### src/rtl/fb_clock_divider.sv
// Programmable integer feedback divider with glitch-free ratio switching and a
// settled-output qualifier for the downstream edge-time monitor.
module fb_clock_divider #(
  parameter int unsigned DIV_WIDTH      = 8,
  parameter int unsigned SETTLE_PERIODS = 2,
  parameter int unsigned COUNT_WIDTH    = 16
) (
  input  logic                   clock,
  input  logic                   reset_n,
  input  logic                   start,
  input  logic                   stop,
  input  logic [DIV_WIDTH-1:0]   div_ratio,
  input  logic                   ratio_load,
  output logic                   div_clock,
  output logic                   div_valid,
  output logic [COUNT_WIDTH-1:0] period_count,
  output logic                   ratio_error
);

  typedef enum logic [1:0] {StIdle, StRun, StDrain} state_e;

  localparam logic [3:0]           SettleMax = 4'(SETTLE_PERIODS);
  localparam logic [DIV_WIDTH-1:0] MinRatio  = DIV_WIDTH'(2);

  state_e                 state_q;
  logic [DIV_WIDTH-1:0]   cnt_q;
  logic [DIV_WIDTH-1:0]   active_q;
  logic [DIV_WIDTH-1:0]   shadow_q;
  logic                   pending_q;
  logic [3:0]             settle_q;
  logic                   div_clock_q;
  logic                   div_valid_q;
  logic [COUNT_WIDTH-1:0] period_count_q;
  logic                   ratio_error_q;

  logic                 at_boundary;
  logic [DIV_WIDTH-1:0] high_len;
  logic [DIV_WIDTH-1:0] cnt_nxt;
  logic                 clk_nxt;
  logic [DIV_WIDTH-1:0] load_ratio;
  logic                 load_bad;
  logic [3:0]           settle_inc;

  always_comb begin
    at_boundary = (cnt_q == active_q - DIV_WIDTH'(1));
    // High phase is ceil(R/2) so the odd cycle lands in the high half.
    high_len    = active_q - (active_q >> 1);
    cnt_nxt     = at_boundary ? '0 : cnt_q + DIV_WIDTH'(1);
    clk_nxt     = (cnt_nxt < high_len);
    load_bad    = (div_ratio < MinRatio);
    load_ratio  = load_bad ? MinRatio : div_ratio;
    settle_inc  = (settle_q >= SettleMax) ? SettleMax : settle_q + 4'd1;
  end

  always_ff @(posedge clock or negedge reset_n) begin
    if (!reset_n) begin
      state_q        <= StIdle;
      cnt_q          <= '0;
      active_q       <= MinRatio;
      shadow_q       <= MinRatio;
      pending_q      <= 1'b0;
      settle_q       <= '0;
      div_clock_q    <= 1'b0;
      div_valid_q    <= 1'b0;
      period_count_q <= '0;
      ratio_error_q  <= 1'b0;
    end else begin
      unique case (state_q)
        StIdle: begin
          div_clock_q <= 1'b0;
          if (start && !stop) begin
            state_q        <= StRun;
            cnt_q          <= '0;
            div_clock_q    <= 1'b1;
            active_q       <= shadow_q;
            pending_q      <= 1'b0;
            settle_q       <= '0;
            period_count_q <= '0;
          end
        end
        StRun: begin
          cnt_q       <= cnt_nxt;
          div_clock_q <= clk_nxt;
          if (at_boundary) begin
            if (div_valid_q) begin
              period_count_q <= period_count_q + COUNT_WIDTH'(1);
            end
            if (pending_q) begin
              active_q    <= shadow_q;
              pending_q   <= 1'b0;
              settle_q    <= '0;
              div_valid_q <= 1'b0;
            end else begin
              settle_q <= settle_inc;
              if (settle_inc == SettleMax) begin
                div_valid_q <= 1'b1;
              end
            end
          end
          if (stop) begin
            div_valid_q <= 1'b0;
            state_q     <= StDrain;
          end
        end
        StDrain: begin
          if (at_boundary) begin
            state_q     <= StIdle;
            cnt_q       <= '0;
            div_clock_q <= 1'b0;
          end else begin
            cnt_q       <= cnt_nxt;
            div_clock_q <= clk_nxt;
          end
        end
        default: state_q <= StIdle;
      endcase

      // Placed after the FSM so a load on a boundary or start edge stays pending.
      if (ratio_load) begin
        shadow_q  <= load_ratio;
        pending_q <= 1'b1;
        if (load_bad) begin
          ratio_error_q <= 1'b1;
        end
      end
    end
  end

  assign div_clock    = div_clock_q;
  assign div_valid    = div_valid_q;
  assign period_count = period_count_q;
  assign ratio_error  = ratio_error_q;

endmodule
### config.mk
export PLATFORM = ihp-sg13g2
export DESIGN_NAME = fb_clock_divider
export DESIGN_NICKNAME = d
export VERILOG_FILES = /design/src/rtl/fb_clock_divider.sv
export SDC_FILE = /design/constraint.sdc
export NUM_CORES = 1
export LEC_CHECK = 0
export BUFFER_PORTS_ARGS = -buffer_cell sg13g2_buf_1
export CAP_MARGIN = 0
export CORE_UTILIZATION = 30
export DETAILED_ROUTE_END_ITERATION = 12
export PLACE_DENSITY = 0.44
export SYNTH_ARGS = -nofsm -noshare
export SYNTH_HDL_FRONTEND = slang
export SYNTH_SLANG_ARGS = --single-unit
### constraint.sdc
create_clock -name clock -period 1.95 [get_ports clock]
set_clock_uncertainty 0.15 [all_clocks]
set_input_delay 0.195 -clock clock [delete_from_list [all_inputs] [get_ports clock]]
set_output_delay 0.195 -clock clock [all_outputs]
set_load 0.005 [all_outputs]
==> results of run 1 <==
area by class of cell:
type / instances / area (µm²) / area share (%)
inverter: 11 / 59.9 / 1.01
clock buffer: 9 / 131 / 2.20
sequential: 48 / 2360 / 39.8
multi-input combinational: 259 / 2680 / 45.2
timing repair buffer: 85 / 700 / 11.8
layer usage:
layer / share of wire, % / track usage (%)
Metal2: 52 / 12.6
Metal3: 46 / 8.60
Metal4: 1.5 / 0
Metal5: 0 / 0
worst register-to-register path, delay by kind of cell, from the launching register on:
kind / cells / stage delay [ns]
DFF: 1 / 0.26
AOI/OAI and AO/OA: 3 / 0.24
and+or+nand+nor: 5 / 1.06
state kept, by name (all words and copies together) (netlist names), 2 cells and up:
register and count:
active_q 8, cnt_q 8, period_count 16, settle_q 2
shadow_q 8, state_q 2
per-stage QoR:
stage / power [W] / util, % / setup WS [ns] / instance area (µm²) / cells
floorplan: 0.00236 / - / 0.174 / 5230 / 337
global placement: 0.00263 / 33.1 / 0.0247 / 5600 / 387
detailed placement: 0.00264 / 33.1 / 0.0259 / 5600 / 387
CTS: 0.00305 / 34.2 / 0.00337 / 5780 / 399
global route: 0.00327 / 35.1 / 0.000676 / 5930 / 412
finish: 0.00307 / 35.1 / 0.117 / 5930 / 412
cell usage after synthesis (5+ instances only):
master    count  share of area [%]
and2_1        5               0.87
xnor2_1       9                2.5
a21o_1        7                1.7
buf_1        14                1.9
nor2_1       20                2.8
inv_1        11                1.1
nand3b_1      6                1.5
mux2_1       15                5.2
nand2_1      21                2.9
nand3_1      10                1.7
o21ai_1      65                 11
nor2b_1       8                1.4
a21oi_1      21                3.6
and3_1        7                1.7
nand2b_1     15                2.6
nor4_1        7                1.5
dfrbpq_1     48                 45
nor3_1       16                2.8
cell families (layout without fill, tap and decap cells):
group	count (synthesis)	in the layout	share of synthesized area [%]
compound gates	102	102	18.8
xor+xnor	12	12	3.33
buf+inv	30	105	4.06
flops	48	48	45.0
mux	15	15	5.21
simple gates	130	130	23.6
power groups by stage:
stage	sequential (W)	combinational, W	clock, W
floorplan	0.00165	0.000713	0
global placement	0.00170	0.000932	0
detailed placement	0.00170	0.000935	0
CTS	0.00168	0.000949	0.000419
global route	0.00171	0.00111	0.000451
finish	0.00169	0.000989	0.000397
worst paths after layout:
| path | cells past startpoint | end |
|---|---|---|
| hold reg to reg | 2 | active_q[2] |
| hold / removal | 3 | shadow_q[1] |
| min in group asynchronous | 1 | ratio_error |
| max in group asynchronous | 3 | period_count[3] |
| setup / recovery | 8 | period_count[15] |
| setup reg to reg | 8 | period_count[15] |
what timing repair did:
action | in CTS | in global routing
setup buffers | 0 | 11
endpoints found under the hold margin | 2 | 2
hold buffers | 3 | 2
endpoints found under the setup margin | 0 | 21
resized for setup | 0 | 9
==> results.toml, run 1 <==
[layout]
syn_to_final_growth_pct = 13.4
final_common_cell = "buf_1"
n_antenna_cell = 0
final_nets = 427
n_fill_cell = 1130
layout-drive-gt1-share_pct = 6.80
most-common-layout-cells = "buf_1 (73), o21ai_1 (65), dfrbpq_1 (44), nand2_1 (21), a21oi_1 (21)"

[floorplanning]
die_w_um = 167
io_pins = 32
die_area_um2 = 27900
tapCellCount = 0
rows = 34
core_area_um2 = 16900
start_util_pct = 30.9
die_h_um = 167

[sta]
finalSetupTns_ns = 0
fmax_ghz = 0.546
worst_slew_pin_slew_ns = 0.368
finalCritPeriodShare_pct = 94.0
hold_violations = 0
whs_ns = 0.0186
grt_setup_unrepaired = "false"
relSlewSlack_pct = 85.3
fanout_violations = 0
min_period_ns = 1.83
setup_viol = 0
slew_viol_final = 0

[clock_network]
h-tree-depth = 3
cts_buffers = 9
clockBufferDepth = 2
clk_pin_slew_ns = 0.05
cts_sinks = 48
clock_latency_ns = 0.23
cts_tree = "done"
root_buffer = "buf_4"

[detailed_routing]
wl_per_cell_um = 25.1
drc = 0
metal3_length_mm = 4.80
viasPerCell = 6.40
drt-total-wl_mm = 10.4
drt-metal2-wl_mm = 5.40
drt_iter0_markers = 140
final_antenna_net_count = 0
vias = 2635
drt_first_pass_iters = 4
wl_metal4_um = 155

[critical_path]
r2r-start = "period_count[0]"
crit_required_ns = 1.91
critPathMaxStageDelay_ns = 0.26
worstPathMaxFanout = 8
cp_cell_sequence = "and3_2 -> and4_2 -> and4_1 -> and3_1 -> and3_1 -> a21oi_1 -> o21ai_1 -> o21ai_1"
cp-start-kind = "flip-flop"
crit_type = "flip-flop to flip-flop"
path_buf_inv = 0
r2r_setup_slack_ns = 0.12
slowest_stage = "dfrbpq_1"
crit_family = "simple AND/OR/NAND/NOR gates"
startpoint = "period_count[0]"
end_kind = "flip-flop"
worstPathArrival_ns = 1.79

[global_routing]
grt_first_pass_wirelength_mm = 16.8
grt_max_degree = 9
grt_pass1_vias = 2625
grt_antenna_before_repair = 0
gr-total-overflow = 0
grt_usage_pct = 5.20

[power]
power_frac_clock_pct = 12.9
p_seq_share_pct = 54.9
p_int_w = 0.00218
p_sw_share_pct = 29.2
power_density_nw_per_um2 = 519
p_comb_share_pct = 32.2
power.switching_w = 0.000897
vdd_ir_drop_max_uv = 5780
p_leak_nw = 703

[synthesis]
synth.avg_cell_area_um2 = 15.5
ys_ff_latch = 48
synth_nets = 350
synth-main-ff-cell = "dfrbpq_1"
synth_cells = 337
netlist_area_um2 = 5230
yosysUniqueCellTypes = 31
synth-seq-area-share_pct = 45.0
yosysWarnings = 1

[run_status]
status = "finished clean"

[job]
max_cap_viol_count = 0

[placed_design]
port_buffers = 31
dp_hpwl_mm = 7.79
place.gp.congestion = 0.525

[worst_hold_path]
worstHoldStart = "div_ratio[1]"
min_path_type = "input pin to flip-flop"
Note: power is estimated with default switching activity, not from simulation.
==> inputs of run 2 (changes only) <==
--- a/config.mk
+++ b/config.mk
@@ -7,9 +7,9 @@
 export LEC_CHECK = 0
 export BUFFER_PORTS_ARGS = -buffer_cell sg13g2_buf_1
 export CAP_MARGIN = 0
-export CORE_UTILIZATION = 30
+export CORE_UTILIZATION = 55
 export DETAILED_ROUTE_END_ITERATION = 12
-export PLACE_DENSITY = 0.44
+export PLACE_DENSITY = 0.74
 export SYNTH_ARGS = -nofsm -noshare
 export SYNTH_HDL_FRONTEND = slang
 export SYNTH_SLANG_ARGS = --single-unit
==> run 2 against run 1 <==
Register-to-register slack worse by 0.04 ns. Via count down 2.8%. Final cell count decreased by 1.2%. Power fell by 1.7%. Sequential power is essentially flat. Combinational power fell by 2.9%. Worst hold slack is essentially flat. Flip-flop and latch count unchanged. Critical path type unchanged.
==> results.toml, run 2 (same netlist as run 1, synthesis figures left out) <==
[run_status]
status = "finished clean"

[critical_path]
r2r_cells = 9
end_kind = "flip-flop"
r2r-start = "active_q[0]"
slowest_stage = "nand4_1"
worstPathArrival_ns = 1.84
crit_type = "flip-flop to flip-flop"
crit_top_cell = "o21ai_1"
cp-start-kind = "flip-flop"
worstPathMaxFanout = 8
r2r_setup_slack_ns = 0.08
cp.depth = 9
critPathMaxStageDelay_ns = 0.22
cp_cell_sequence = "buf_1 -> nor2b_1 -> mux2_1 -> nand4_1 -> or3_1 -> o21ai_1 -> buf_4 -> o21ai_1 -> a21o_1"
r2r_end = "cnt_q[4]"
crit_required_ns = 1.92
crit_family = "simple AND/OR/NAND/NOR gates"
path_buf_inv = 2

[power]
p_comb_share_pct = 31.8
p_int_w = 0.00216
power.switching_w = 0.000857
p_leak_nw = 234
power_frac_clock_pct = 12.5
power_density_nw_per_um2 = 515
vdd_ir_drop_max_uv = 5030
p_seq_share_pct = 55.8
p_sw_share_pct = 28.4

[sta]
fmax_ghz = 0.534
slew_viol_final = 0
worst_slack_ns = 0.0787
min_period_ns = 1.87
worst_slew_pin_slew_ns = 0.330
relSlewSlack_pct = 86.8
finalCritPeriodShare_pct = 96.0
hold_violations = 0
whs_ns = 0.0190
fanout_violations = 0
setup_viol = 0

[layout]
final_area_um2 = 5860
most-common-layout-cells = "buf_1 (67), o21ai_1 (65), dfrbpq_1 (46), nand2_1 (21), a21oi_1 (21)"
largest_reg_flops = 16
layout-drive-gt1-share_pct = 6.14
syn_to_final_growth_pct = 12.1
final_common_cell = "buf_1"
n_antenna_cell = 0
final_nets = 422

[global_routing]
gr-total-overflow = 0
grt_antenna_before_repair = 0
grt_pass1_vias = 2532
grt_usage_pct = 7.24
grt_first_pass_wirelength_mm = 14.6
grt_max_degree = 9

[detailed_routing]
drc = 0
drt-total-wl_mm = 9.07
vias = 2561
drt_iter0_markers = 160
drt_first_pass_iters = 4
viasPerCell = 6.29
wl_per_cell_um = 22.3
final_antenna_net_count = 0

[clock_network]
clockBufferDepth = 2
cts_sinks = 48
clock_latency_ns = 0.23
cts_tree = "done"
cts_buffers = 9
h-tree-depth = 3
root_buffer = "buf_4"
clk_pin_slew_ns = 0.05

[placed_design]
place.gp.congestion = 0.500
port_buffers = 31
dp_hpwl_mm = 6.87
dp_slack_ns = 0.0598
placed_area_um2 = 5570

[floorplanning]
tapCellCount = 0
die_w_um = 132
io_pins = 32
rows = 25
start_util_pct = 57.0
die_area_um2 = 17600
die_h_um = 132
core_area_um2 = 9160

[worst_hold_path]
min_path_type = "input pin to flip-flop"
worstHoldStart = "stop"
whs_endpoint = "div_valid"
min_delay_path_depth = 2

[job]
max_cap_viol_count = 0
## run 2: through the flow
| stage | instances | TNS [ns] | utilization, % | total power [W] |
|---|---|---|---|---|
| after global routing | 407 | -0.0221 | 63.9 | 0.00319 |
| after floorplan | 337 | 0 | - | 0.00236 |
| after detailed placement | 385 | 0 | 60.8 | 0.00258 |
| after global placement | 385 | 0 | 60.8 | 0.00256 |
| after CTS | 397 | 0 | 62.8 | 0.00296 |
| final | 407 | 0 | 63.9 | 0.00302 |
## run 2: area by class of cell
type / count / area (µm²)
fill: 477 / 3300
multi-input combinational: 259 / 2660
sequential: 48 / 2360
timing repair buffer: 80 / 650
clock buffer: 9 / 131
inverter: 11 / 59.9
## run 2: how the worst max path moves through the flow
stage | to | startpoint | slack (ns)
2_1_floorplan | cnt_q[4] | active_q[0] | 0.17
3_3_place_gp | cnt_q[4] | active_q[0] | 0.11
3_5_place_dp | cnt_q[4] | active_q[0] | 0.06
4_1_cts | period_count[9] | active_q[0] | 0.04
5_1_grt | period_count[9] | active_q[0] | -0.01
6_report | cnt_q[4] | active_q[0] | 0.08
## run 2: timing repair
| item | CTS | global route |
|---|---|---|
| setup buffers | 0 | 9 |
| endpoints found under the hold margin | 2 | 1 |
| hold buffers | 3 | 1 |
| endpoints found under the setup margin | 0 | 20 |
| gates resized for setup | 0 | 8 |
## run 2: power by group through the flow
stage | Combinational [W] | Clock [W] | Sequential [W]
after CTS | 0.000890 | 0.000387 | 0.00168
final | 0.000960 | 0.000376 | 0.00168
after detailed placement | 0.000880 | 0 | 0.00170
after global placement | 0.000864 | 0 | 0.00169
after global routing | 0.00106 | 0.000420 | 0.00170
after floorplan | 0.000713 | 0 | 0.00165
## run 2: routing by layer
layer	vias to the layer above	wire length (µm)	GRT usage (%)
Metal1	1379	-	-
Metal2	1141	4750	18.2
Metal3	41	4100	11.6
Metal4	0	225	0
Metal5	-	0	0
